[config.mk]
export PLATFORM = ihp-sg13g2
export DESIGN_NAME = systolic_skew_feeder_flat
export DESIGN_NICKNAME = d
export VERILOG_FILES = /design/src/rtl/systolic_skew_feeder_if.sv /design/src/rtl/systolic_skew_feeder.sv /design/src/flat_wrapper.sv
export SDC_FILE = /design/constraint.sdc
export NUM_CORES = 1
export LEC_CHECK = 0
export ABC_AREA = 0
export BUFFER_PORTS_ARGS = -buffer_cell sg13g2_buf_2
export CORE_UTILIZATION = 47
export DETAILED_ROUTE_END_ITERATION = 7
export GPL_TIMING_DRIVEN = 0
export PLACE_DENSITY_LB_ADDON = 0.12
export SLEW_MARGIN = 40
export SYNTH_ARGS = -nofsm -noshare
export SYNTH_HDL_FRONTEND = slang
export SYNTH_SLANG_ARGS = --single-unit
export TNS_END_PERCENT = 30
[constraint.sdc]
create_clock -name clk -period 6.35 [get_ports clk]
set_input_delay 0 -clock clk [delete_from_list [all_inputs] [get_ports clk]]
set_output_delay 0 -clock clk [all_outputs]
set_load 0.03 [all_outputs]
[src/rtl/systolic_skew_feeder_if.sv]
// Operand, control and skewed-stream bundle for systolic_skew_feeder.
// stall_cnt exists only when SKEW_FEEDER_STALL_CNT_EN is defined.
interface systolic_skew_feeder_if #(
  parameter int LEN    = 4,
  parameter int DATA_W = 16,
  parameter int K_W    = 8
);
  logic                  start;
  logic [K_W-1:0]        k_len;
  logic                  busy;
  logic                  in_valid;
  logic                  in_ready;
  logic [LEN*DATA_W-1:0] a_vec;
  logic [LEN*DATA_W-1:0] b_vec;
  logic [LEN*DATA_W-1:0] row_data;
  logic [LEN-1:0]        row_valid;
  logic [LEN*DATA_W-1:0] col_data;
  logic [LEN-1:0]        col_valid;
  logic                  clear;
  logic                  done;
`ifdef SKEW_FEEDER_STALL_CNT_EN
  logic [15:0]           stall_cnt;
`endif

  modport master (
    output start, k_len, in_valid, a_vec, b_vec,
    input  busy, in_ready, row_data, row_valid, col_data, col_valid, clear, done
`ifdef SKEW_FEEDER_STALL_CNT_EN
    , input stall_cnt
`endif
  );

  modport slave (
    input  start, k_len, in_valid, a_vec, b_vec,
    output busy, in_ready, row_data, row_valid, col_data, col_valid, clear, done
`ifdef SKEW_FEEDER_STALL_CNT_EN
    , output stall_cnt
`endif
  );
endinterface

[src/rtl/systolic_skew_feeder.sv]
// Skews per-k A/B operand vectors into diagonal row/column streams for the MAC array.
// Optional stall counter enabled by defining SKEW_FEEDER_STALL_CNT_EN.
module systolic_skew_feeder #(
  parameter int LEN    = 4,
  parameter int DATA_W = 16,
  parameter int K_W    = 8
) (
  input logic                  clk,
  input logic                  rst,
  systolic_skew_feeder_if.slave bus
);
  localparam int FW = (LEN > 2) ? $clog2(LEN - 1) : 1;

  typedef enum logic [2:0] {IDLE, CLEAR, FEED, FLUSH, DONE} state_t;

  state_t         state;
  logic [K_W-1:0] k_reg;
  logic [K_W-1:0] beat_cnt;
  logic [FW-1:0]  flush_cnt;
  logic           accept;

  assign bus.in_ready = (state == FEED);
  assign bus.busy     = (state != IDLE);
  assign accept       = bus.in_valid && bus.in_ready;

  always_ff @(posedge clk or posedge rst) begin
    if (rst) begin
      state     <= IDLE;
      k_reg     <= '0;
      beat_cnt  <= '0;
      flush_cnt <= '0;
      bus.clear <= 1'b0;
      bus.done  <= 1'b0;
    end else begin
      bus.clear <= 1'b0;
      bus.done  <= 1'b0;
      unique case (state)
        IDLE: begin
          if (bus.start) begin
            k_reg     <= bus.k_len;
            beat_cnt  <= '0;
            bus.clear <= 1'b1;
            state     <= CLEAR;
          end
        end
        CLEAR: begin
          if (k_reg == '0) begin
            bus.done <= 1'b1;
            state    <= DONE;
          end else begin
            state <= FEED;
          end
        end
        FEED: begin
          if (accept) begin
            beat_cnt <= beat_cnt + K_W'(1);
            if (beat_cnt == k_reg - K_W'(1)) begin
              flush_cnt <= '0;
              state     <= FLUSH;
            end
          end
        end
        // Wait for the last beat to reach lane LEN-1 so done lines up with it
        FLUSH: begin
          if (flush_cnt == FW'(LEN - 2)) begin
            bus.done <= 1'b1;
            state    <= DONE;
          end else begin
            flush_cnt <= flush_cnt + FW'(1);
          end
        end
        DONE:    state <= IDLE;
        default: state <= IDLE;
      endcase
    end
  end

`ifdef SKEW_FEEDER_STALL_CNT_EN
  always_ff @(posedge clk or posedge rst) begin
    if (rst) begin
      bus.stall_cnt <= '0;
    end else if (state == CLEAR) begin
      bus.stall_cnt <= '0;
    end else if (state == FEED && !bus.in_valid && bus.stall_cnt != 16'hFFFF) begin
      bus.stall_cnt <= bus.stall_cnt + 16'd1;
    end
  end
`endif

  // Lane i holds i+1 stages; non-accepted cycles load {0,0} so bubbles skew like data
  for (genvar i = 0; i < LEN; i++) begin : g_lane
    logic [i:0]        row_v;
    logic [i:0]        col_v;
    logic [DATA_W-1:0] row_d [0:i];
    logic [DATA_W-1:0] col_d [0:i];

    always_ff @(posedge clk or posedge rst) begin
      if (rst) begin
        row_v <= '0;
        col_v <= '0;
        for (int s = 0; s <= i; s++) begin
          row_d[s] <= '0;
          col_d[s] <= '0;
        end
      end else begin
        row_v[0] <= accept;
        col_v[0] <= accept;
        row_d[0] <= accept ? bus.a_vec[i*DATA_W +: DATA_W] : '0;
        col_d[0] <= accept ? bus.b_vec[i*DATA_W +: DATA_W] : '0;
        for (int s = 1; s <= i; s++) begin
          row_v[s] <= row_v[s-1];
          col_v[s] <= col_v[s-1];
          row_d[s] <= row_d[s-1];
          col_d[s] <= col_d[s-1];
        end
      end
    end

    assign bus.row_data[i*DATA_W +: DATA_W] = row_d[i];
    assign bus.col_data[i*DATA_W +: DATA_W] = col_d[i];
    assign bus.row_valid[i]                 = row_v[i];
    assign bus.col_valid[i]                 = col_v[i];
  end
endmodule

[src/flat_wrapper.sv]
// flat-port wrapper written by rule: the top's interface ports become plain ports
module systolic_skew_feeder_flat 
#(
  parameter int LEN    = 4,
  parameter int DATA_W = 16,
  parameter int K_W    = 8
)
  (clk, rst, bus_start, bus_k_len, bus_in_valid, bus_a_vec, bus_b_vec, bus_busy, bus_in_ready, bus_row_data, bus_row_valid, bus_col_data, bus_col_valid, bus_clear, bus_done);
  systolic_skew_feeder_if #(.LEN(LEN), .DATA_W(DATA_W), .K_W(K_W)) bus_i ();
  input logic clk;
  input logic rst;
  input wire logic [$bits(bus_i.start)-1:0] bus_start;
  input wire logic [$bits(bus_i.k_len)-1:0] bus_k_len;
  input wire logic [$bits(bus_i.in_valid)-1:0] bus_in_valid;
  input wire logic [$bits(bus_i.a_vec)-1:0] bus_a_vec;
  input wire logic [$bits(bus_i.b_vec)-1:0] bus_b_vec;
  output wire logic [$bits(bus_i.busy)-1:0] bus_busy;
  output wire logic [$bits(bus_i.in_ready)-1:0] bus_in_ready;
  output wire logic [$bits(bus_i.row_data)-1:0] bus_row_data;
  output wire logic [$bits(bus_i.row_valid)-1:0] bus_row_valid;
  output wire logic [$bits(bus_i.col_data)-1:0] bus_col_data;
  output wire logic [$bits(bus_i.col_valid)-1:0] bus_col_valid;
  output wire logic [$bits(bus_i.clear)-1:0] bus_clear;
  output wire logic [$bits(bus_i.done)-1:0] bus_done;
  assign bus_i.start = bus_start;
  assign bus_i.k_len = bus_k_len;
  assign bus_i.in_valid = bus_in_valid;
  assign bus_i.a_vec = bus_a_vec;
  assign bus_i.b_vec = bus_b_vec;
  assign bus_busy = bus_i.busy;
  assign bus_in_ready = bus_i.in_ready;
  assign bus_row_data = bus_i.row_data;
  assign bus_row_valid = bus_i.row_valid;
  assign bus_col_data = bus_i.col_data;
  assign bus_col_valid = bus_i.col_valid;
  assign bus_clear = bus_i.clear;
  assign bus_done = bus_i.done;
  systolic_skew_feeder #(.LEN(LEN), .DATA_W(DATA_W), .K_W(K_W)) u_core (.clk(clk), .rst(rst), .bus(bus_i));
endmodule
==> summary.txt <==
Status - finished clean
Tapcells - 0
Antenna Cells - 0
Critical Path RT - 6.54 ns
Critical-path top delay cell - buf_1
CP max FO - 8
Final Max Tran Viols - 0
Clk pwr share - 30.2%
Ys Warns - 1
CP Capture Type - register
Worst setup margin - 4.53 ns
Pwr dens - 215 nW/um^2
Total number of vias - 6284
Die X - 242 um
Count leader, synth - dfrbpq_1
Min-delay src - u_core.g_lane[3].row_d[53]$_DFF_PP0_
Top-area cell type share of the netlist area - 84.5%
Drt pass-1 iters - 5
Bufs on Longest Clock Path - 3
Mapped Nets - 835
Fmax - 550 MHz
Ports - 280
Critical path launch point type - register
Post-synthesis register bit count - 347
GP Congestion - 0.532
Cells after Synth - 695
Setup TNS - 0 ns
WHS Endpoint - u_core.g_lane[3].row_d[37]$_DFF_PP0_
Total Routing Usage GR - 7.62%
Die area - 58500 um^2
FP Rows - 54
Synth top area cells - dfrbpq_1, and2_1, buf_1
Crit-path cells - buf_8, buf_1, nand2b_2, nor2_1, buf_1, buf_1, buf_1, buf_1, buf_1, and2_1
Clock-pin slew on the worst setup and hold paths - 0.03 ns
Tmin final - 1.82 ns
Share of cells above drive strength 1 - 27.7%
Largest regs - u_core.g_lane.col_d (112), u_core.g_lane.row_d (112)
Post-synthesis sequential area ratio - 84.5%
Crit-path most repeated cell - buf_1
Total power - 6.00 mW
Setup Viol. Count Final - 0
Syn-to-layout area delta - 39.0%
Initial antenna violation count - 0
Hold Path Stages - 0
Final wirelength - 33.6 mm
Final Non-Filler Cells - 1253
Synth top cells by count - dfrbpq_1, and2_1, buf_1, nor2_1, nand2_1
Crit-path max cell delay - 0.27 ns
Final ANT Viol Nets - 0
Pin count of the biggest net entering global routing - 9
Die height - 242 um
Routed WL per cell - 26.8 um
Worst R2R End - u_core.g_lane[2].col_d[46]$_DFF_PP0_
Class of the most critical setup path - register to register
TritonCTS clock tree - built
Max cap viols - 0
First-pass GRT wire length - 51.0 mm
Switching Fraction - 17.1%
Final core utilization - 66.3%
Unrepaired setup endpoints after global routing - false
Clock sinks - 347
Grt total ovfl - 0
DRC viols - 0
Static Leakage - 1150 nW
Vias in the first global route - 6799
Reg-to-reg critical path startpoint - u_core.state[1]$_DFFE_PP0P_
Number of buffers added on ports - 279
Hold Path Class - register to register
Cells on worst reg2reg path - 10
Starting Density - 47.7%
Clk_skew - 0.00725 ns
Arr. time, crit path - 2.01 ns
# nets final - 1390
Core ar. - 42100 um^2
H-tree depth - 3
DR vias/cell - 5.02
P_int - 4.97 mW
Fin. Hold Viols - 0
Max_slew headroom - 86.2%
Flop pwr share - 58.5%
Max-fanout violation count - 0
Placed Cells - 1055
Post-synthesis cell type count - 29
Setup bufs post-CTS - 0
DR iter-0 viols - 239
Syn avg cell area - 28.9 um^2
Netlist Area Pre-Place - 20100 um^2
Root Driver - buf_8
Dpl ws - 4.44 ns
Synth area leader - dfrbpq_1
Slew @ Worst Pin - 0.347 ns
CTS Buf Count - 53
Maximum vdd drop - 1.93 mV
Final HPWL DP - 23.5 mm
Top FF cell, synth - dfrbpq_1
NetSw - 1.03 mW
Crit share post-route - 28.6%
Later-pin clock latency in the skew report - 0.31 ns
Worst R2R Setup Slack - 4.53 ns
Logic pwr share - 11.3%
[final cells by class]
cell class / count / area (um^2)
multi-input combinational: 220 / 2180
clock buffer: 58 / 2430
fill: 1777 / 14200
timing repair buffer: 500 / 5410
buffer: 119 / 880
inverter: 9 / 49.0
sequential: 347 / 17000
[how the worst max path moves through the flow]
stage	cells past startpoint	end	from	slack, ns
after CTS	10	u_core.g_lane[2].row_d[35]$_DFF_PP0_	u_core.state[1]$_DFFE_PP0P_	4.42
after global routing	10	u_core.g_lane[2].col_d[46]$_DFF_PP0_	u_core.state[1]$_DFFE_PP0P_	4.25
after global placement	2	u_core.g_lane[3].col_d[54]$_DFF_PP0_	rst	-1.63
after floorplan	1	u_core.beat_cnt[0]$_DFFE_PP0P_	rst	0.30
final	10	u_core.g_lane[2].col_d[46]$_DFF_PP0_	u_core.state[1]$_DFFE_PP0P_	4.53
after detailed placement	10	u_core.g_lane[2].row_d[36]$_DFF_PP0_	u_core.state[1]$_DFFE_PP0P_	4.44
[layer usage]
layer,global-route usage (%),vias to the layer above,routed length [um]
Metal2,20.2,2716,19900
Metal5,0,-,0
Metal4,0.142,0,483
Metal1,-,3514,-
Metal3,11.1,54,13300
[worst max-delay path, delay by kind of cell, from the launching register on]
family                 cells  cell delay, ns
buffers and inverters      7            1.19
AND/OR/NAND/NOR            3            0.34
flip-flops                 1            0.18
[per-stage QoR]
step | hold WS, ns | instance area [um^2]
6_report | 0.188 | 27900
3_3_place_gp | 0.150 | 22600
2_1_floorplan | 0.0865 | 20100
5_1_grt | 0.173 | 27900
3_5_place_dp | 0.151 | 23200
4_1_cts | 0.177 | 27900
[what timing repair did]
action | 4_1_cts | 5_1_grt
hold buffers | 140 | 0
gates resized for setup | 0 | 0
hold endpoints to repair | 140 | 0
[cells in the final DEF, fill, tap and decap left out, types with 5 or more instances in the layout]
cell type      instances
xor2_1                 5
buf_1                199
xnor2_1                7
nand2_1               10
nor2_1                16
nor3_1                 7
buf_8                 10
o21ai_1                9
dfrbpq_1             347
inv_1                  9
nand3_1                5
dlygate4sd3_1        140
buf_2                279
mux2_1                 6
and2_1               129
buf_16                49
[power by group through the flow]
stage / clock network, mW / logic, mW / registers (mW)
3_5_place_dp: 0 / 0.617 / 3.53
3_3_place_gp: 0 / 0.585 / 3.60
6_report: 1.81 / 0.680 / 3.51
5_1_grt: 1.92 / 0.738 / 3.53
2_1_floorplan: 0 / 0.354 / 3.61
4_1_cts: 1.84 / 0.683 / 3.51
[kinds of logic after synthesis]
logic type / count (synthesis) / share of synthesized area [%]
DFF: 347 / 84.5
buffers and inverters: 128 / 4.62
muxes: 7 / 0.641
AOI/OAI and AO/OA: 16 / 0.802
and+or+nand+nor: 185 / 8.53
xor gates and xnor gates: 12 / 0.866
No activity file was read; power rests on OpenSTA's default activity.
